`src/rtl/shift_add_mult16_pkg.sv`:
```
// mult_pkg: shared types and constants for the shift-and-add multiplier.
//   state_t      : FSM encoding {IDLE, RUN, DONE}
//   WIDTH_DEF    : default operand width
//   CNT_W        : step counter width for the default operand width
//   cnt_width()  : step counter width for any operand width
package mult_pkg;

  localparam int WIDTH_DEF = 16;
  localparam int CNT_W     = $clog2(WIDTH_DEF) + 1;

  typedef enum logic [1:0] {
    IDLE = 2'd0,
    RUN  = 2'd1,
    DONE = 2'd2
  } state_t;

  function automatic int cnt_width(input int w);
    return $clog2(w) + 1;
  endfunction

endpackage

```
`src/rtl/shift_add_mult16_if.sv`:
```
// shift_add_mult16_if: operand and result handshakes of the multiplier.
//   start_valid/start_ready/a/b : operand request (master -> slave)
//   res_valid/res_ready/product : result response (slave -> master)
//   modport master : the producer/consumer around the multiplier
//   modport slave  : the multiplier itself
interface shift_add_mult16_if #(
  parameter int WIDTH = mult_pkg::WIDTH_DEF
);
  logic               start_valid;
  logic               start_ready;
  logic [WIDTH-1:0]   a;
  logic [WIDTH-1:0]   b;
  logic               res_valid;
  logic               res_ready;
  logic [2*WIDTH-1:0] product;

  modport master (
    output start_valid, a, b, res_ready,
    input  start_ready, res_valid, product
  );

  modport slave (
    input  start_valid, a, b, res_ready,
    output start_ready, res_valid, product
  );
endinterface

```
`src/rtl/shift_add_mult16_cla_add16.sv`:
```
// cla_add16: combinational adder made of 4-bit carry-lookahead slices.
// Carries ripple between slices; inside a slice every carry is a direct
// sum-of-products of generate/propagate terms.
//   i_a, i_b : addends (WIDTH bits, WIDTH a multiple of 4)
//   i_cin    : carry in
//   o_s      : sum
//   o_cout   : carry out
module cla_add16 #(
  parameter int WIDTH = 16
) (
  input  logic [WIDTH-1:0] i_a,
  input  logic [WIDTH-1:0] i_b,
  input  logic             i_cin,
  output logic [WIDTH-1:0] o_s,
  output logic             o_cout
);
  localparam int NSL = WIDTH / 4;

  logic [NSL:0] w_c;

  assign w_c[0] = i_cin;

  for (genvar gs = 0; gs < NSL; gs++) begin : g_slice
    logic [3:0] w_g;
    logic [3:0] w_p;
    logic [4:0] w_cc;

    assign w_g     = i_a[gs*4 +: 4] & i_b[gs*4 +: 4];
    assign w_p     = i_a[gs*4 +: 4] ^ i_b[gs*4 +: 4];
    assign w_cc[0] = w_c[gs];
    assign w_cc[1] = w_g[0] | (w_p[0] & w_cc[0]);
    assign w_cc[2] = w_g[1] | (w_p[1] & w_g[0]) | (w_p[1] & w_p[0] & w_cc[0]);
    assign w_cc[3] = w_g[2] | (w_p[2] & w_g[1]) | (w_p[2] & w_p[1] & w_g[0])
                   | (w_p[2] & w_p[1] & w_p[0] & w_cc[0]);
    assign w_cc[4] = w_g[3] | (w_p[3] & w_g[2]) | (w_p[3] & w_p[2] & w_g[1])
                   | (w_p[3] & w_p[2] & w_p[1] & w_g[0])
                   | (w_p[3] & w_p[2] & w_p[1] & w_p[0] & w_cc[0]);

    assign o_s[gs*4 +: 4] = w_p ^ w_cc[3:0];
    assign w_c[gs+1]      = w_cc[4];
  end

  assign o_cout = w_c[NSL];
endmodule

```
`src/rtl/shift_add_mult16.sv`:
```
// shift_add_mult16: sequential unsigned WIDTHxWIDTH shift-and-add multiplier.
// One adder step per clock, fixed latency of WIDTH steps after the accept edge.
//   clk   : rising-edge clock
//   rst_n : asynchronous active-low reset, aborts any operation
//   bus   : slave side of shift_add_mult16_if (operand and result handshakes)
module shift_add_mult16
  import mult_pkg::*;
#(
  parameter int WIDTH = mult_pkg::WIDTH_DEF
) (
  input  logic                clk,
  input  logic                rst_n,
  shift_add_mult16_if.slave   bus
);
  localparam int CW = cnt_width(WIDTH);

  state_t           r_state;
  state_t           w_state_nxt;
  logic [WIDTH-1:0] r_mcand;
  logic [WIDTH-1:0] r_acc_hi;
  logic [WIDTH-1:0] r_q;
  logic [CW-1:0]    r_cnt;

  logic             w_load;
  logic             w_step;
  logic [WIDTH-1:0] w_addend;
  logic [WIDTH-1:0] w_sum;
  logic             w_cout;

  // Multiplier LSB selects whether this step adds the multiplicand.
  assign w_addend = r_q[0] ? r_mcand : '0;

  cla_add16 #(.WIDTH(WIDTH)) u_add (
    .i_a    (r_acc_hi),
    .i_b    (w_addend),
    .i_cin  (1'b0),
    .o_s    (w_sum),
    .o_cout (w_cout)
  );

  always_comb begin
    w_state_nxt = r_state;
    w_load      = 1'b0;
    w_step      = 1'b0;
    case (r_state)
      IDLE: begin
        if (bus.start_valid) begin
          w_load      = 1'b1;
          w_state_nxt = RUN;
        end
      end
      RUN: begin
        w_step = 1'b1;
        if (r_cnt == CW'(WIDTH - 1)) w_state_nxt = DONE;
      end
      DONE: begin
        // Returning to IDLE never accepts on the same edge.
        if (bus.res_ready) w_state_nxt = IDLE;
      end
      default: w_state_nxt = IDLE;
    endcase
  end

  always_ff @(posedge clk or negedge rst_n) begin
    if (!rst_n) begin
      r_state  <= IDLE;
      r_mcand  <= '0;
      r_acc_hi <= '0;
      r_q      <= '0;
      r_cnt    <= '0;
    end else begin
      r_state <= w_state_nxt;
      if (w_load) begin
        r_mcand  <= bus.a;
        r_q      <= bus.b;
        r_acc_hi <= '0;
        r_cnt    <= '0;
      end else if (w_step) begin
        // Carry-out shifts into the top of acc_hi, so the step never overflows;
        // the sum LSB moves into the vacated top of q.
        r_acc_hi <= {w_cout, w_sum[WIDTH-1:1]};
        r_q      <= {w_sum[0], r_q[WIDTH-1:1]};
        r_cnt    <= r_cnt + 1'b1;
      end
    end
  end

  assign bus.start_ready = (r_state == IDLE);
  assign bus.res_valid   = (r_state == DONE);
  assign bus.product     = {r_acc_hi, r_q};
endmodule

```
`src/flat_wrapper.sv`:
```
// flat-port wrapper written by rule: the top's interface ports become plain ports
module shift_add_mult16_flat import mult_pkg::*;
#(
  parameter int WIDTH = mult_pkg::WIDTH_DEF
)
  (clk, rst_n, bus_start_valid, bus_a, bus_b, bus_res_ready, bus_start_ready, bus_res_valid, bus_product);
  shift_add_mult16_if #(.WIDTH(WIDTH)) bus_i ();
  input  logic clk;
  input  logic rst_n;
  input wire logic [$bits(bus_i.start_valid)-1:0] bus_start_valid;
  input wire logic [$bits(bus_i.a)-1:0] bus_a;
  input wire logic [$bits(bus_i.b)-1:0] bus_b;
  input wire logic [$bits(bus_i.res_ready)-1:0] bus_res_ready;
  output wire logic [$bits(bus_i.start_ready)-1:0] bus_start_ready;
  output wire logic [$bits(bus_i.res_valid)-1:0] bus_res_valid;
  output wire logic [$bits(bus_i.product)-1:0] bus_product;
  assign bus_i.start_valid = bus_start_valid;
  assign bus_i.a = bus_a;
  assign bus_i.b = bus_b;
  assign bus_i.res_ready = bus_res_ready;
  assign bus_start_ready = bus_i.start_ready;
  assign bus_res_valid = bus_i.res_valid;
  assign bus_product = bus_i.product;
  shift_add_mult16 #(.WIDTH(WIDTH)) u_core (.clk(clk), .rst_n(rst_n), .bus(bus_i));
endmodule
```
`config.mk`:
```
export PLATFORM = asap7
export DESIGN_NAME = shift_add_mult16_flat
export DESIGN_NICKNAME = d
export VERILOG_FILES = /design/src/rtl/shift_add_mult16_pkg.sv /design/src/rtl/shift_add_mult16_if.sv /design/src/rtl/shift_add_mult16_cla_add16.sv /design/src/rtl/shift_add_mult16.sv /design/src/flat_wrapper.sv
export SDC_FILE = /design/constraint.sdc
export NUM_CORES = 1
export LEC_CHECK = 0
export ABC_AREA = 1
export ABC_CLOCK_PERIOD_IN_PS = 470
export BUFFER_PORTS_ARGS = -buffer_cell BUFx4_ASAP7_75t_R
export CORE_MARGIN = 1.2
export CORE_UTILIZATION = 60
export CORNER = BC
export DETAILED_ROUTE_END_ITERATION = 10
export PLACE_DENSITY = 0.87
export SYNTH_ARGS = -nofsm -noshare
export SYNTH_HDL_FRONTEND = slang
export SYNTH_HIERARCHICAL = 1
export SYNTH_MINIMUM_KEEP_SIZE = 0
export SYNTH_SLANG_ARGS = --single-unit
export TNS_END_PERCENT = 30
```
`constraint.sdc`:
```
# times in ps, capacitances in fF
create_clock -name clk -period 470 [get_ports clk]
set_clock_uncertainty 5 [all_clocks]
set_input_delay 23.5 -clock clk [delete_from_list [all_inputs] [get_ports clk]]
set_output_delay 23.5 -clock clk [all_outputs]
set_load 1 [all_outputs]
```
`asap7_excerpts/config.mk`:
```
# Some lines of asap7/config.mk
# A value set with ?= is a default, which the design's own settings replace.
export DONT_USE_CELLS          = *x1p*_ASAP7* *xp*_ASAP7*
export DONT_USE_CELLS          += SDF* ICG*
export IO_PLACER_H             ?= M4
export IO_PLACER_V             ?= M5
export MIN_ROUTING_LAYER       ?= M2
export MIN_CLK_ROUTING_LAYER   ?= M4
export MAX_ROUTING_LAYER       ?= M7
```
`asap7_excerpts/tech.lef`:
```
# Some lines of asap7/lef/asap7_tech_1x_201209.lef
LAYER M1
  TYPE ROUTING ;
  DIRECTION VERTICAL ;
  PITCH 0.036 ;
  WIDTH 0.018 ;
END M1
LAYER M2
  TYPE ROUTING ;
  DIRECTION HORIZONTAL ;
  WIDTH 0.018 ;
  PITCH 0.045 0.036 ;
END M2
LAYER M3
  TYPE ROUTING ;
  DIRECTION VERTICAL ;
  PITCH 0.036 ;
  WIDTH 0.018 ;
END M3
LAYER M4
  TYPE ROUTING ;
  DIRECTION HORIZONTAL ;
  PITCH 0.048 ;
  WIDTH 0.024 ;
END M4
LAYER M5
  TYPE ROUTING ;
  DIRECTION VERTICAL ;
  PITCH 0.048 ;
  WIDTH 0.024 ;
END M5
LAYER M6
  TYPE ROUTING ;
  DIRECTION HORIZONTAL ;
  PITCH 0.064 ;
  WIDTH 0.032 ;
END M6
LAYER M7
  TYPE ROUTING ;
  DIRECTION VERTICAL ;
  PITCH 0.064 ;
  WIDTH 0.032 ;
  TYPE ROUTING ;
  DIRECTION VERTICAL ;
END M7
# Some lines of asap7/lef/asap7sc7p5t_28_R_1x_220121a.lef
SITE asap7sc7p5t
  CLASS CORE ;
  SIZE 0.054 BY 0.270 ;
END asap7sc7p5t
```
`asap7_excerpts/setRC.tcl`:
```
# Some lines of asap7/setRC.tcl
# Resistance in kohm and capacitance in fF, per um of wire. Final timing uses extracted values instead.
set_layer_rc -layer M2 -resistance 4.62311E-02 -capacitance 1.84542E-01
set_layer_rc -layer M3 -resistance 3.63251E-02 -capacitance 1.53955E-01
set_layer_rc -layer M4 -resistance 2.03083E-02 -capacitance 1.89434E-01
set_layer_rc -layer M5 -resistance 1.93005E-02 -capacitance 1.71593E-01
set_layer_rc -layer M6 -resistance 1.18619E-02 -capacitance 1.76146E-01
set_layer_rc -layer M7 -resistance 1.25311E-02 -capacitance 1.47030E-01
set_wire_rc -signal -resistance 3.23151E-02 -capacitance 1.73323E-01
set_wire_rc -clock -resistance 5.13971E-02 -capacitance 1.44549E-01
```
`asap7_excerpts/cells.lib`:
```
/* An excerpt, not the whole library; the values are those that the flow read. It holds, for a
   selection of cell families, the type with the most total area after synthesis of the first run.
   Some cells of the worst setup path after synthesis of the first run are included. Delay tables
   are given for some arcs of that path, cut to the rows and columns near its slews and loads. Where
   several tables fit an arc's edges, the slowest sets its delay; tables that set no delay on this
   path are left out. Further tables are examples, with their first few index points only. Units and
   nominal conditions, the same in each file, are given once. Other cells, attributes and tables are
   omitted. */
/* asap7/lib/NLDM/asap7sc7p5t_INVBUF_RVT_FF_nldm_220122.lib.gz */
library (asap7sc7p5t_INVBUF_RVT_FF_nldm_211120) {
  delay_model : table_lookup;
  capacitive_load_unit (1,ff);
  leakage_power_unit : "1pW";
  time_unit : "1ps";
  voltage_unit : "1V";
  input_threshold_pct_fall : 50;
  input_threshold_pct_rise : 50;
  nom_temperature : 0;
  nom_voltage : 0.77;
  output_threshold_pct_fall : 50;
  output_threshold_pct_rise : 50;
  slew_lower_threshold_pct_fall : 10;
  slew_lower_threshold_pct_rise : 10;
  slew_upper_threshold_pct_fall : 90;
  slew_upper_threshold_pct_rise : 90;
  operating_conditions (PVT_0P77V_0C) {
    process : 1;
    temperature : 0;
    voltage : 0.77;
  }
  lu_table_template (delay_template_7x7_x1) {
    variable_1 : input_net_transition;
    variable_2 : total_output_net_capacitance;
  }
  cell (BUFx2_ASAP7_75t_R) {
    area : 0.0729;
    pin (Y) {
      direction : output;
      function : "A";
      max_capacitance : 92.16;
      timing () {
        related_pin : "A";
        timing_sense : positive_unate;
        timing_type : combinational;
        cell_rise (delay_template_7x7_x1) {
          index_1 ("10, 20, 40, 80");
          index_2 ("2.88, 5.76, 11.52, 23.04");
          values ( \
            "16.6819, 20.7855, 28.5441, 43.7948", \
            "19.4002, 23.4934, 31.2509, 46.5124", \
            "23.184, 27.2907, 35.1222, 50.3904", \
            "28.1015, 32.3042, 40.0777, 55.4388" \
          );
        }
      }
    }
    pin (A) {
      direction : input;
      capacitance : 0.577042;
    }
  }
  cell (INVx1_ASAP7_75t_R) {
    area : 0.04374;
    leakage_power () {
      value : 32.6162;
    }
    pin (Y) {
      direction : output;
      function : "!A";
      max_capacitance : 46.08;
      timing () {
        related_pin : "A";
        timing_sense : negative_unate;
        timing_type : combinational;
        cell_fall (delay_template_7x7_x1) {
          index_1 ("10, 20");
          index_2 ("1.44, 2.88");
          values ( \
            "7.93671, 11.3697", \
            "10.1602, 14.3589" \
          );
        }
      }
    }
    pin (A) {
      direction : input;
      capacitance : 0.683716;
    }
  }
}
/* asap7/lib/NLDM/asap7sc7p5t_OA_RVT_FF_nldm_211120.lib.gz */
library (asap7sc7p5t_OA_RVT_FF_nldm_211120) {
  cell (OAI21x1_ASAP7_75t_R) {
    area : 0.11664;
    leakage_power () {
      value : 91.5746;
    }
    pin (Y) {
      direction : output;
      function : "(!A1 * !A2) + (!B)";
      max_capacitance : 46.08;
    }
    pin (A1) {
      direction : input;
      capacitance : 1.23921;
    }
    pin (A2) {
      direction : input;
      capacitance : 1.07892;
    }
    pin (B) {
      direction : input;
      capacitance : 1.37889;
    }
  }
}
/* asap7/lib/NLDM/asap7sc7p5t_SIMPLE_RVT_FF_nldm_211120.lib.gz */
library (asap7sc7p5t_SIMPLE_RVT_FF_nldm_250407) {
  lu_table_template (delay_template_7x7) {
    variable_1 : input_net_transition;
    variable_2 : total_output_net_capacitance;
  }
  power_lut_template (power_template_7x7) {
    variable_1 : input_transition_time;
    variable_2 : total_output_net_capacitance;
  }
  cell (FAx1_ASAP7_75t_R) {
    area : 0.20412;
    pin (CON) {
      direction : output;
      function : "(!A * !B) + (!A * !CI) + (!B * !CI)";
      max_capacitance : 46.08;
      timing () {
        related_pin : "CI";
        timing_sense : negative_unate;
        timing_type : combinational;
        when : "(!A * B)";
        cell_rise (delay_template_7x7) {
          index_1 ("20, 40");
          index_2 ("0.72, 1.44");
          values ( \
            "17.9819, 21.8717", \
            "23.0376, 27.7676" \
          );
        }
      }
    }
    pin (SN) {
      direction : output;
      function : "(A * B * !CI) + (A * !B * CI) + (!A * B * CI) + (!A * !B * !CI)";
      max_capacitance : 46.08;
    }
    pin (A) {
      direction : input;
      capacitance : 2.04328;
    }
    pin (B) {
      direction : input;
      capacitance : 2.24198;
    }
    pin (CI) {
      direction : input;
      capacitance : 1.65129;
    }
  }
  cell (NAND2x1_ASAP7_75t_R) {
    area : 0.08748;
    cell_leakage_power : 73.0228;
    leakage_power () {
      value : 73.0228;
    }
    pin (Y) {
      direction : output;
      function : "(!A) + (!B)";
      max_capacitance : 46.08;
      internal_power () {
        related_pin : "B";
        rise_power (power_template_7x7) {
          index_1 ("5, 10");
          index_2 ("0.72, 1.44");
          values ( \
            "0.258992, 0.283162", \
            "0.236216, 0.257186" \
          );
        }
      }
    }
    pin (A) {
      direction : input;
      capacitance : 1.07898;
    }
    pin (B) {
      direction : input;
      capacitance : 1.08055;
    }
  }
  cell (NAND2x2_ASAP7_75t_R) {
    area : 0.1458;
    pin (Y) {
      direction : output;
      function : "(!A) + (!B)";
      max_capacitance : 92.16;
      timing () {
        related_pin : "A";
        timing_sense : negative_unate;
        timing_type : combinational;
        cell_rise (delay_template_7x7) {
          index_1 ("10, 20, 40");
          index_2 ("1.44, 2.88");
          values ( \
            "9.34862, 11.3785", \
            "12.2252, 14.6549", \
            "16.3774, 19.5022" \
          );
        }
      }
    }
    pin (A) {
      direction : input;
      capacitance : 2.09909;
    }
    pin (B) {
      direction : input;
      capacitance : 2.22176;
    }
  }
  cell (NOR2x1_ASAP7_75t_R) {
    area : 0.08748;
    pin (Y) {
      direction : output;
      function : "(!A * !B)";
      max_capacitance : 46.08;
      timing () {
        related_pin : "B";
        timing_sense : negative_unate;
        timing_type : combinational;
        cell_fall (delay_template_7x7) {
          index_1 ("10, 20, 40");
          index_2 ("2.88, 5.76, 11.52");
          values ( \
            "12.5792, 19.3799, 32.7821", \
            "15.6103, 22.5113, 35.9617", \
            "20.0074, 28.5541, 42.3803" \
          );
        }
      }
    }
    pin (A) {
      direction : input;
      capacitance : 1.08944;
    }
    pin (B) {
      direction : input;
      capacitance : 1.10419;
    }
  }
  cell (XOR2x2_ASAP7_75t_R) {
    area : 0.16038;
    pin (Y) {
      direction : output;
      function : "(A * !B) + (!A * B)";
      max_capacitance : 92.16;
      timing () {
        related_pin : "B";
        timing_sense : non_unate;
        timing_type : combinational;
        cell_rise (delay_template_7x7) {
          index_1 ("20, 40");
          index_2 ("1.44, 2.88, 5.76");
          values ( \
            "28.3523, 30.9757, 35.4471", \
            "32.7811, 35.3928, 39.8584" \
          );
        }
      }
    }
    pin (A) {
      direction : input;
      capacitance : 0.995826;
    }
    pin (B) {
      direction : input;
      capacitance : 1.08174;
    }
  }
}
/* asap7/lib/NLDM/asap7sc7p5t_SEQ_RVT_FF_nldm_220123.lib */
library (asap7sc7p5t_SEQ_RVT_FF_nldm_220123) {
  lu_table_template (delay_template_7x7) {
    variable_1 : input_net_transition;
    variable_2 : total_output_net_capacitance;
  }
  power_lut_template (passive_power_template_7x1) {
    variable_1 : input_transition_time;
  }
  cell (DFFASRHQNx1_ASAP7_75t_R) {
    area : 0.37908;
    leakage_power () {
      value : 190.671;
    }
    pin (QN) {
      direction : output;
      function : "IQN";
      max_capacitance : 46.08;
      timing () {
        related_pin : "CLK";
        timing_sense : non_unate;
        timing_type : rising_edge;
        cell_rise (delay_template_7x7) {
          index_1 ("5, 10, 20");
          index_2 ("0.72, 1.44");
          values ( \
            "36.9439, 40.4758", \
            "38.459, 42.001", \
            "41.1668, 44.7092" \
          );
        }
      }
    }
    pin (CLK) {
      direction : input;
      capacitance : 0.503152;
      internal_power () {
        when : "(!D * !RESETN * !SETN * !QN)";
        rise_power (passive_power_template_7x1) {
          index_1 ("5, 10, 20");
          values ( \
            "0.3345, 0.32966, 0.324972" \
          );
        }
      }
    }
    pin (D) {
      direction : input;
      capacitance : 0.623429;
    }
    pin (RESETN) {
      direction : input;
      capacitance : 0.802909;
    }
    pin (SETN) {
      direction : input;
      capacitance : 1.16446;
    }
    ff (IQN,IQNN) {
      clear : "!SETN";
      clocked_on : "CLK";
      next_state : "!D";
      preset : "!RESETN";
    }
  }
}
```
# ---- Cells and area after synthesis of the first run, for the excerpt's cell types
# lib_cell count total_area_um2
set synth_cells_by_type {}
lappend synth_cells_by_type {DFFASRHQNx1 55 20.849}
lappend synth_cells_by_type {NAND2x1 83 7.261}
lappend synth_cells_by_type {OAI21x1 32 3.732}
lappend synth_cells_by_type {INVx1 73 3.193}
lappend synth_cells_by_type {XOR2x2 16 2.566}
lappend synth_cells_by_type {NOR2x1 28 2.449}
lappend synth_cells_by_type {FAx1 9 1.837}
lappend synth_cells_by_type {BUFx2 6 0.437}
lappend synth_cells_by_type {NAND2x2 3 0.437}
lappend synth_cells_by_type {{types not in the excerpt (24)} 97 11.912}
lappend synth_cells_by_type {total 402 54.675}

# ---- Worst setup path after synthesis of the first run, arc by arc
# Ideal clock, no wire load.
dict set report synth_launch {
  path_kind {reg2reg}
  launch_clock_arrival_ps 0.0
}
# lib_cell arc edges input_transition_ps load_fF cell_delay_ps t_out_ps
set synth_path_arcs {}
lappend synth_path_arcs {DFFASRHQNx1 {CLK -> QN} {rise -> rise} 0.0 0.58 34.7 34.7}
lappend synth_path_arcs {BUFx2 {A -> Y} {rise -> rise} 12.5 7.89 24.3 59.0}
lappend synth_path_arcs {BUFx2 {A -> Y} {rise -> rise} 26.2 11.04 31.8 90.9}
lappend synth_path_arcs {NOR2x1 {B -> Y} {rise -> fall} 35.7 3.89 21.9 112.8}
lappend synth_path_arcs {XOR2x2 {B -> Y} {fall -> rise} 26.9 3.14 32.9 145.7}
lappend synth_path_arcs {INVx1 {A -> Y} {rise -> fall} 14.2 2.79 12.4 158.1}
lappend synth_path_arcs {NOR3x1 {B -> Y} {fall -> rise} 16.6 1.10 11.7 169.8}
lappend synth_path_arcs {NOR2x1 {B -> Y} {rise -> fall} 14.0 3.28 14.7 184.5}
lappend synth_path_arcs {NAND2x2 {A -> Y} {fall -> rise} 21.2 2.27 13.9 198.4}
lappend synth_path_arcs {FAx1 {CI -> CON} {rise -> fall} 15.1 1.65 17.9 216.3}
lappend synth_path_arcs {FAx1 {CI -> CON} {fall -> rise} 29.1 1.08 22.4 238.8}
lappend synth_path_arcs {XOR2x2 {B -> Y} {rise -> rise} 32.7 0.42 29.3 268.1}
lappend synth_path_arcs {AO22x1 {A1 -> Y} {rise -> rise} 6.4 0.62 15.8 283.8}
dict set report synth_path_end {
  arrival_time_ps 283.8
  t_required_ps 450.2
  setup_slack_ps 166.3
}

==> flow_summary.yaml, run 1 <==
floorplanning:
  die_w_um: 11.9
  die_area_um2: 143
  fp.dieH_um: 11.9
  rows: 34
  initial_core_util: 0.630
  coreArea_um2: 86.8
  ios: 70
grt:
  grt.total_usage: 0.0931
  overflow: 0
  grt_pass1_vias: 3813
  grt_max_degree: 55
  grt_pass1_wl_um: 1720
cts:
  postCtsSetupRepairBufs: 0
  clk_pin_slew_ps: 38
  clk_path_buf_depth: 2
  root_buffer: "BUFx2"
  cts-resized-gates: 0
  cts_buffers: 5
  cts.htree.levels: 2
  cts_tree: "built"
  cts_sinks: 55
  holdBufCountCts: 42
  insertion_delay_ps: 45
detailed_routing:
  routed_wirelength_um: 1100
  ant_nets: 0
  first_pass_iters: 4
  wl_m4_um: 84
  wl_m3_um: 606
  wl_per_cell_um: 1.70
  drcViolationCount: 0
  drt_iter0_drc: 124
  drt-vias-per-instance: 6.00
  via_count: 3900
  wl_m2_um: 359
logic_synthesis:
  synth_comb_area_leader: "simple AND/OR/NAND/NOR gates"
  yosys-top-cells-area: "DFFASRHQNx1, NAND2x1, OAI21x1, NAND3x1, INVx1"
  yosysUniqueCellTypes: 33
  synth_xor_area_frac: 0.0589
  synth_ff_type: "DFFASRHQNx1"
  syn_area_um2: 54.7
  synth.yosys.seq_area_share: 0.381
  synthAdderAreaFrac: 0.0336
  synth_compound_area_frac: 0.146
  postSynthAreaPerCell_um2: 0.136
  yosys_register_bits: 55
  synthArstFlopShare: 1.00
  yosys_warnings: 34
  synthCells: 402
  synth_top_area_frac: 0.381
  synthSimpleGateAreaFrac: 0.289
  synth_area_leader_cell: "DFFASRHQNx1"
worst_setup_path:
  crit_path_max_fanout: 16
  path_class: "flop to flop"
  max_stage_delay_ps: 51
  cp-end-kind: "flop"
  crit_chain: "BUFx3, NOR2x1, XOR2x2, INVx1, NOR3x1, NOR2x1, NAND2x2, FAx1, FAx1, XOR2x2, AO22x1"
  crit_buf_inv: 2
  cp.required_ps: 495
  cp-start-kind: "flop"
  cp.arrival_ps: 334
  critical-path-top-delay-family: "simple AND/OR/NAND/NOR gates"
  cpMaxStageDelayCell: "DFFASRHQNx1"
finish:
  drive_gt1_frac: 0.323
  n_fill_cell: 401
  layout_common_cells: "NAND2x1, INVx1, BUFx4"
  diodes: 0
  final_cells: 650
  layout_commonest_cell: "NAND2x1"
  syn2layout_area_growth_pct: 28.3
  fin_nets: 626
placed_design:
  post-dp-hpwl_um: 728
  io_buffers: 69
  gp_congestion: 0.573
  dp.cells: 580
timing:
  fin_crit_ps: 310
  post-route-period-util: 0.659
  tightest_slew_ps: 210
  maxSlewViolCount: 0
  maxClockFrequency_ghz: 3.23
  finalSetupViolCount: 0
  setup_tns_ps: 0
  hold_viol_final: 0
  rsz0062_at_grt: "no"
  max_slew_margin: 0.344
run_status:
  status: "completed"
worst_hold_path:
  hold_path.class: "input port to flop"
power:
  cellPowerDensity_nw_per_um2: 16400
  vdd_drop_max_v: 0.00474
  p_leak_nw: 37.0
  power.total_mw: 1.15
flow_run:
  maxCapViolations: 0
## through the flow
| stage | instance area [µm²] | worst slack [ps] | hold WS, ps | utilization |
|---|---|---|---|---|
| 2_1_floorplan | 57.0 | 166 | 1.60 | - |
| 3_3_place_gp | 64.8 | 176 | 34.0 | 0.747 |
| 3_5_place_dp | 64.8 | 170 | 34.6 | 0.747 |
| 4_1_cts | 68.7 | 161 | 0.150 | 0.792 |
| 5_1_grt | 70.2 | 148 | -1.42 | 0.809 |
| 6_report | 70.2 | 160 | 1.55 | 0.809 |
## Yosys cell counts (2+ instances only)
cell type    count
AO22x1          17
NAND2x1         83
NOR2x2           2
XNOR2x2          3
NOR2x1          28
FAx1             9
XOR2x2          16
NAND2x2          3
OAI21x1         32
AND2x2          13
NAND3x1         20
OR2x2            2
INVx1           73
INVx2            3
BUFx4f           3
DFFASRHQNx1     55
AO21x1           3
BUFx6f           2
BUFx2            6
AOI21x1         12
NOR3x1           3
BUFx3            3
## worst register-to-register path: stages, from the launching register on
cell and delay, ps:
DFFASRHQNx1 51, BUFx3 32, NOR2x1 26, XOR2x2 35, INVx1 14, NOR3x1 13, NOR2x1 16, NAND2x2 15
FAx1 19, FAx1 24, XOR2x2 30, AO22x1 16
## kinds of logic after synthesis
kind of cell | count (synthesis)
other | 2
XOR/XNOR | 20
adder cells (fa/ha/maj) | 9
flip-flops | 55
AO/OA/AOI/OAI | 67
AND/OR/NAND/NOR | 157
buffers and inverters | 92
## worst paths after layout
| kind | slack [ps] | endpoint | startpoint | depth (start not counted) |
|---|---|---|---|---|
| setup / recovery | 160 | u_core/r_acc_hi[9] | u_core/r_q[0] | 11 |
| hold / removal | 2 | u_core/r_mcand[11] | bus_a[11] | 4 |
| setup reg to reg | 160 | u_core/r_acc_hi[9] | u_core/r_q[0] | 11 |
| hold reg to reg | 35 | u_core/r_mcand[0] | u_core/r_mcand[0] | 1 |
| max in group asynchronous | 407 | u_core/r_q[6] | rst_n | 4 |
| min in group asynchronous | 4 | u_core/r_q[3] | rst_n | 3 |
## cell type report
type,instances,area [µm²],area share
inverter,78,3.53,0.0503
multi-input combinational,253,28.9,0.411
tie,56,2.45,0.0349
clock inverter,1,0.0729,0.00104
timing repair buffer,132,11.6,0.166
clock buffer,7,0.773,0.0110
sequential,55,20.8,0.297
tap,68,1.98,0.0283
## state kept, by name (all words and copies together) (netlist names)
register         count
u_core/r_acc_hi     16
u_core/r_mcand      16
u_core/r_q          16
u_core/r_cnt         5
u_core/r_state       2
## metal layers
metal  GRT usage  share of wire
M3         0.202           0.55
M5        0.0352          0.047
M7             0              0
M2         0.193           0.33
M6             0              0
M4        0.0235          0.076
## power by group
group          leakage, nW  total, mW  switching, mW  internal (mW)
Clock                0.647     0.0992         0.0589         0.0402
Combinational         30.1      0.708          0.373          0.335
Sequential            6.23      0.343         0.0557          0.288
No activity file was read; power rests on OpenSTA's default activity.
==> run 2, diff against run 1 <==
--- a/config.mk
+++ b/config.mk
@@ -5,14 +5,14 @@
 export SDC_FILE = /design/constraint.sdc
 export NUM_CORES = 1
 export LEC_CHECK = 0
-export ABC_AREA = 1
-export ABC_CLOCK_PERIOD_IN_PS = 470
+export ABC_AREA = 0
+export ABC_CLOCK_PERIOD_IN_PS = 260
 export BUFFER_PORTS_ARGS = -buffer_cell BUFx4_ASAP7_75t_R
 export CORE_MARGIN = 1.2
-export CORE_UTILIZATION = 60
+export CORE_UTILIZATION = 51
 export CORNER = BC
 export DETAILED_ROUTE_END_ITERATION = 10
-export PLACE_DENSITY = 0.87
+export PLACE_DENSITY = 0.8
 export SYNTH_ARGS = -nofsm -noshare
 export SYNTH_HDL_FRONTEND = slang
 export SYNTH_HIERARCHICAL = 1
==> constraint.sdc (replaced) <==
# times in ps, capacitances in fF
create_clock -name clk -period 260 [get_ports clk]
set_clock_uncertainty 5 [all_clocks]
set_input_delay 13 -clock clk [delete_from_list [all_inputs] [get_ports clk]]
set_output_delay 13 -clock clk [all_outputs]
set_load 1 [all_outputs]
==> run 2 against run 1 <==
Effect of this change:
- the flow now finishes with violations (negative setup slack)
- clock-buffer cell count down 2
- non-clock buffer count grew 53
- first-iteration DRC count rose by 3.2%
- cell count fell by 3.5%
- critical path depth unchanged
==> flow_summary.yaml, run 2 <==
finish:
  layout_commonest_cell: "BUFx2"
  syn2layout_area_growth_pct: 39.4
  seq_area_um2: 20.8
  multiInputGateArea_um2: 22.5
  layout_common_cells: "BUFx2, BUFx4, DFFASRHQNx1, TIEHIx1, INVx1"
  reg.largest.list: "u_core/r_acc_hi (16), u_core/r_mcand (16), u_core/r_q (16)"
  drive_gt1_frac: 0.497
  n_fill_cell: 437
  diodes: 0
  fin_area_um2: 67.2
  fin_nets: 601
cts:
  clk_path_buf_depth: 2
  cts_tree: "built"
  insertion_delay_ps: 46
  clk_pin_slew_ps: 40
  cts-resized-gates: 0
  cts_buffers: 5
  cts.htree.levels: 2
  root_buffer: "BUFx2"
  cts_sinks: 55
worst_setup_path:
  cp.arrival_ps: 316
  cp.required_ps: 286
  rr_startpoint: "u_core/r_q[0]"
  reg2regPathDepth: 11
  cp-end-kind: "flop"
  crit_path_max_fanout: 9
  cp-start-kind: "flop"
  max_stage_delay_ps: 54
  path_class: "flop to flop"
  cpMaxStageDelayCell: "DFFASRHQNx1"
  crit_start: "u_core/r_q[0]"
  crit_chain: "BUFx6f, NOR2x2, XOR2x2, AND3x1, AO32x1, OR2x2, AND3x1, NOR2x1, FAx1, XOR2x2, AO32x1"
placed_design:
  gp_congestion: 0.539
  post-dp-hpwl_um: 704
  place_area_um2: 60.4
  io_buffers: 69
timing:
  hold_viol_final: 0
  tightest_slew_ps: 211
  fin_crit_ps: 290
  holdWs_ps: 3.08
  maxClockFrequency_ghz: 3.45
  fin_ws_ps: -29.5
  maxSlewViolCount: 0
  finalSetupViolCount: 11
  rsz0062_at_grt: "yes"
  post-route-period-util: 1.11
  max_slew_margin: 0.339
logic_synthesis:
  synth.yosys.seq_area_share: 0.433
  synth_ff_type: "DFFASRHQNx1"
  yosys_register_bits: 55
  synthCells: 333
  yosysMostFrequentCell: "DFFASRHQNx1"
  syn_area_um2: 48.2
  yosys-top-cells-area: "DFFASRHQNx1, AO32x1, NOR2x1, INVx1, XOR2x2"
  synth_top_area_frac: 0.433
  yosysUniqueCellTypes: 37
  synthArstFlopShare: 1.00
  yosys_warnings: 34
  yosys-top-cells-count: "DFFASRHQNx1, INVx1, NOR2x1"
  synth_area_leader_cell: "DFFASRHQNx1"
  postSynthAreaPerCell_um2: 0.145
floorplanning:
  initial_core_util: 0.528
  coreArea_um2: 91.3
  rows: 35
  fp.dieH_um: 12.1
  die_area_um2: 147
  ios: 70
  die_w_um: 12.1
grt:
  grt_pass1_wl_um: 1740
  grt_max_degree: 56
  grt.total_usage: 0.0881
  grt_pass1_vias: 3729
  overflow: 0
detailed_routing:
  wl_m2_um: 349
  wl_m4_um: 103
  ant_nets: 0
  first_pass_iters: 4
  wl_m3_um: 555
  wl_per_cell_um: 1.70
  routed_wirelength_um: 1070
  via_count: 4023
  drt_iter0_drc: 128
  drcViolationCount: 0
  drt-vias-per-instance: 6.42
worst_hold_path:
  hold_path.class: "input port to flop"
  min_path_cells: 4
  hp-start: "bus_a[8]"
run_status:
  violations: "negative setup slack"
  status: "finished with violations"
power:
  p_leak_nw: 35.3
  cellPowerDensity_nw_per_um2: 33000
  vdd_drop_max_v: 0.00916
  power.total_mw: 2.21
flow_run:
  maxCapViolations: 0
==> run 2: logic make-up (layout without fill, tap and decap cells) <==
group | after synthesis | count (layout) | share of synthesized area
XOR/XNOR | 20 | 20 | 0.0669
flip-flops | 55 | 55 | 0.433
buffers and inverters | 78 | 248 | 0.101
AO/OA/AOI/OAI | 98 | 98 | 0.220
adder cells (fa/ha/maj) | 16 | 16 | 0.0572
AND/OR/NAND/NOR | 64 | 64 | 0.120
other | 2 | 56 | 0.00182
==> run 2: layout make-up <==
| cell class | count | area share |
|---|---|---|
| tie cells | 56 | 0.0365 |
| clock buffers | 5 | 0.00543 |
| repair buffers | 185 | 0.241 |
| multi-input cells | 198 | 0.336 |
| flip-flops and latches | 55 | 0.310 |
| well taps | 70 | 0.0304 |
| clock inverters | 3 | 0.00412 |
| inverters | 55 | 0.0371 |
==> run 2: stage by stage <==
step           std cells  utilization  TNS, ps  worst slack (ps)
2_1_floorplan        387            -     -162             -29.1
3_3_place_gp         535        0.661    -90.1             -15.7
3_5_place_dp         535        0.661     -124             -20.1
4_1_cts              614        0.725     -208             -26.9
5_1_grt              627        0.736     -325             -38.3
6_report             627        0.736     -231             -29.5
==> run 2: what timing repair did <==
action	4_1_cts	5_1_grt
pin swaps	9	0
hold endpoints to repair	88	13
hold buffers	69	13
setup buffers	2	0
setup endpoints to repair	12	12
==> run 2: per-layer routing <==
layer | vias up | GRT usage | part of all wire
M1 | 1493 | - | -
M2 | 2181 | 0.188 | 0.33
M3 | 289 | 0.188 | 0.52
M4 | 60 | 0.0209 | 0.097
M5 | 0 | 0.0317 | 0.054
M6 | 0 | 0 | 0
M7 | - | 0 | 0
==> run 2: final timing paths <==
path | end | slack [ps]
max | u_core/r_acc_hi[12] | -30
min reg2reg | u_core/r_q[9] | 48
min in group asynchronous | u_core/r_mcand[11] | 11
max in group asynchronous | u_core/r_mcand[13] | 180
min | u_core/r_mcand[8] | 3
max reg2reg | u_core/r_acc_hi[12] | -30
==> run 2: worst max-delay path: cells and delay by family, from the launching register on <==
family | cells | cell delay [ps]
AO/OA/AOI/OAI | 2 | 39
XOR/XNOR | 2 | 53
adder cells (fa/ha/maj) | 1 | 18
buffers and inverters | 1 | 22
flip-flops | 1 | 54
AND/OR/NAND/NOR | 5 | 81
==> run 2: where the power goes <==
part	leakage [nW]	internal [mW]	switching (mW)	total [mW]
Clock	0.429	0.0362	0.111	0.147
Sequential	6.25	0.535	0.0916	0.627
Combinational	28.6	0.831	0.610	1.44
Total	35.3	1.40	0.812	2.21
==> run 3, diff against run 2 <==
--- a/config.mk
+++ b/config.mk
@@ -12,7 +12,7 @@
 export CORE_UTILIZATION = 51
 export CORNER = BC
 export DETAILED_ROUTE_END_ITERATION = 10
-export PLACE_DENSITY = 0.8
+export PLACE_DENSITY = 0.78
 export SYNTH_ARGS = -nofsm -noshare
 export SYNTH_HDL_FRONTEND = slang
 export SYNTH_HIERARCHICAL = 1
==> run 3 against run 2 <==
Effect of this change:
- the flow still finishes with violations (negative setup slack)
- critical path depth did not move
- die area did not move
- combinational power fell by 3%
- wire length fell by 5.2%
- global-route usage fell by 0.24 points
- fmax fell by 0.25%
- sequential share of layout area rose by 0.82 points
- sequential power barely moved
- critical endpoint unchanged
- highest routed layer unchanged
==> flow_summary.yaml, run 3 (synthesized netlist as in run 2, its figures left out) <==
run_status:
  status: "finished with violations"
  violations: "negative setup slack"
grt:
  grt_pass1_vias: 3689
  overflow: 0
  grt_pass1_wl_um: 1700
  grt_max_degree: 56
  grt.total_usage: 0.0857
timing:
  post-route-period-util: 1.12
  maxClockFrequency_ghz: 3.45
  fin_crit_ps: 290
  finalSetupViolCount: 11
  rsz0062_at_grt: "yes"
  maxSlewViolCount: 0
  hold_viol_final: 0
  tightest_slew_ps: 189
  max_slew_margin: 0.408
  fin_ws_ps: -30.3
  holdWs_ps: 1.68
cts:
  insertion_delay_ps: 44
  clk_pin_slew_ps: 36
  clk_path_buf_depth: 2
  cts.htree.levels: 2
  root_buffer: "BUFx2"
  cts_sinks: 55
  cts_tree: "built"
  cts_buffers: 5
detailed_routing:
  wl_per_cell_um: 1.69
  ant_nets: 0
  first_pass_iters: 4
  via_count: 3857
  routed_wirelength_um: 1010
  drt-vias-per-instance: 6.46
  drcViolationCount: 0
  drt_iter0_drc: 152
placed_design:
  io_buffers: 69
  gp_congestion: 0.541
  post-dp-hpwl_um: 699
  place_ws_ps: -22.2
worst_setup_path:
  rr_startpoint: "u_core/r_q[0]"
  crit_path_max_fanout: 5
  cp.required_ps: 284
  path_class: "flop to flop"
  cp-end-kind: "flop"
  crit_start: "u_core/r_q[0]"
  cp-start-kind: "flop"
  cp.arrival_ps: 314
floorplanning:
  initial_core_util: 0.528
  fp.dieH_um: 12.1
  die_area_um2: 147
  die_w_um: 12.1
  ios: 70
  coreArea_um2: 91.3
  rows: 35
finish:
  diodes: 0
  layout_commonest_cell: "BUFx4"
  drive_gt1_frac: 0.469
  n_fill_cell: 491
  fin_nets: 571
  syn2layout_area_growth_pct: 35.9
  layout_common_cells: "BUFx4, BUFx2, DFFASRHQNx1, TIEHIx1, INVx1"
  reg.largest.list: "u_core/r_acc_hi (16), u_core/r_mcand (16), u_core/r_q (16)"
power:
  vdd_drop_max_v: 0.00957
  p_leak_nw: 34.5
  power.total_mw: 2.23
  cellPowerDensity_nw_per_um2: 34100
worst_hold_path:
  hold_path.class: "input port to flop"
  hp-start: "bus_a[4]"
flow_run:
  maxCapViolations: 0
## run 3: per-stage QoR
stage,instances,area (µm²),TNS (ps),utilization
after global routing,597,65.5,-304,0.717
after CTS,595,65.3,-187,0.715
after detailed placement,534,60.2,-150,0.660
after global placement,534,60.2,-105,0.660
final,597,65.5,-205,0.717
after floorplan,387,51.0,-162,-
## run 3: final timing paths
path / depth (start not counted) / end / slack, ps
setup / recovery: 11 / u_core/r_acc_hi[12] / -30
hold / removal: 4 / u_core/r_mcand[4] / 2
setup reg to reg: 11 / u_core/r_acc_hi[12] / -30
hold reg to reg: 2 / u_core/r_q[15] / 46
max in group asynchronous: 3 / u_core/r_acc_hi[13] / 182
min in group asynchronous: 3 / u_core/r_acc_hi[5] / 19
## run 3: power by group
part / total [mW] / leakage (nW) / internal, mW / switching (mW)
combinational: 1.40 / 27.4 / 0.806 / 0.595
clock: 0.205 / 0.902 / 0.105 / 0.100
sequential: 0.628 / 6.25 / 0.535 / 0.0925
total: 2.23 / 34.5 / 1.45 / 0.788
## run 3: per-layer routing
layer,track usage,share of wire,wire length [µm]
M7,0,0,0
M6,0,0,0
M5,0.0289,0.049,50
M4,0.0227,0.12,117
M3,0.177,0.51,515
M2,0.190,0.32,326
## run 3: layout make-up
class / count / area (µm²) / area share
tie cells: 56 / 2.45 / 0.0374
inverters: 55 / 2.49 / 0.0381
multi-input cells: 198 / 22.6 / 0.346
repair buffers: 155 / 13.9 / 0.213
well taps: 70 / 2.04 / 0.0312
clock buffers: 8 / 1.06 / 0.0163
flip-flops and latches: 55 / 20.8 / 0.318
## run 3: timing repair
| action | in CTS | in global routing |
|---|---|---|
| gates cloned | 1 | 0 |
| endpoints found under the setup margin | 11 | 12 |
| hold buffers | 52 | 0 |
| gates resized for setup | 2 | 0 |
| pin swaps | 11 | 3 |
| setup buffers | 0 | 2 |
| hold endpoints to repair | 88 | 0 |
## run 3: critical path, stage by stage (launching register included)
cell and delay [ps]:
DFFASRHQNx1 56, BUFx6f 22, NOR2x2 10, XOR2x2 25, AND3x1 19, AO32x1 23
OR2x6 21, AND3x1 19, NOR2x1 11, FAx1 18, XOR2x2 28, AO32x1 17
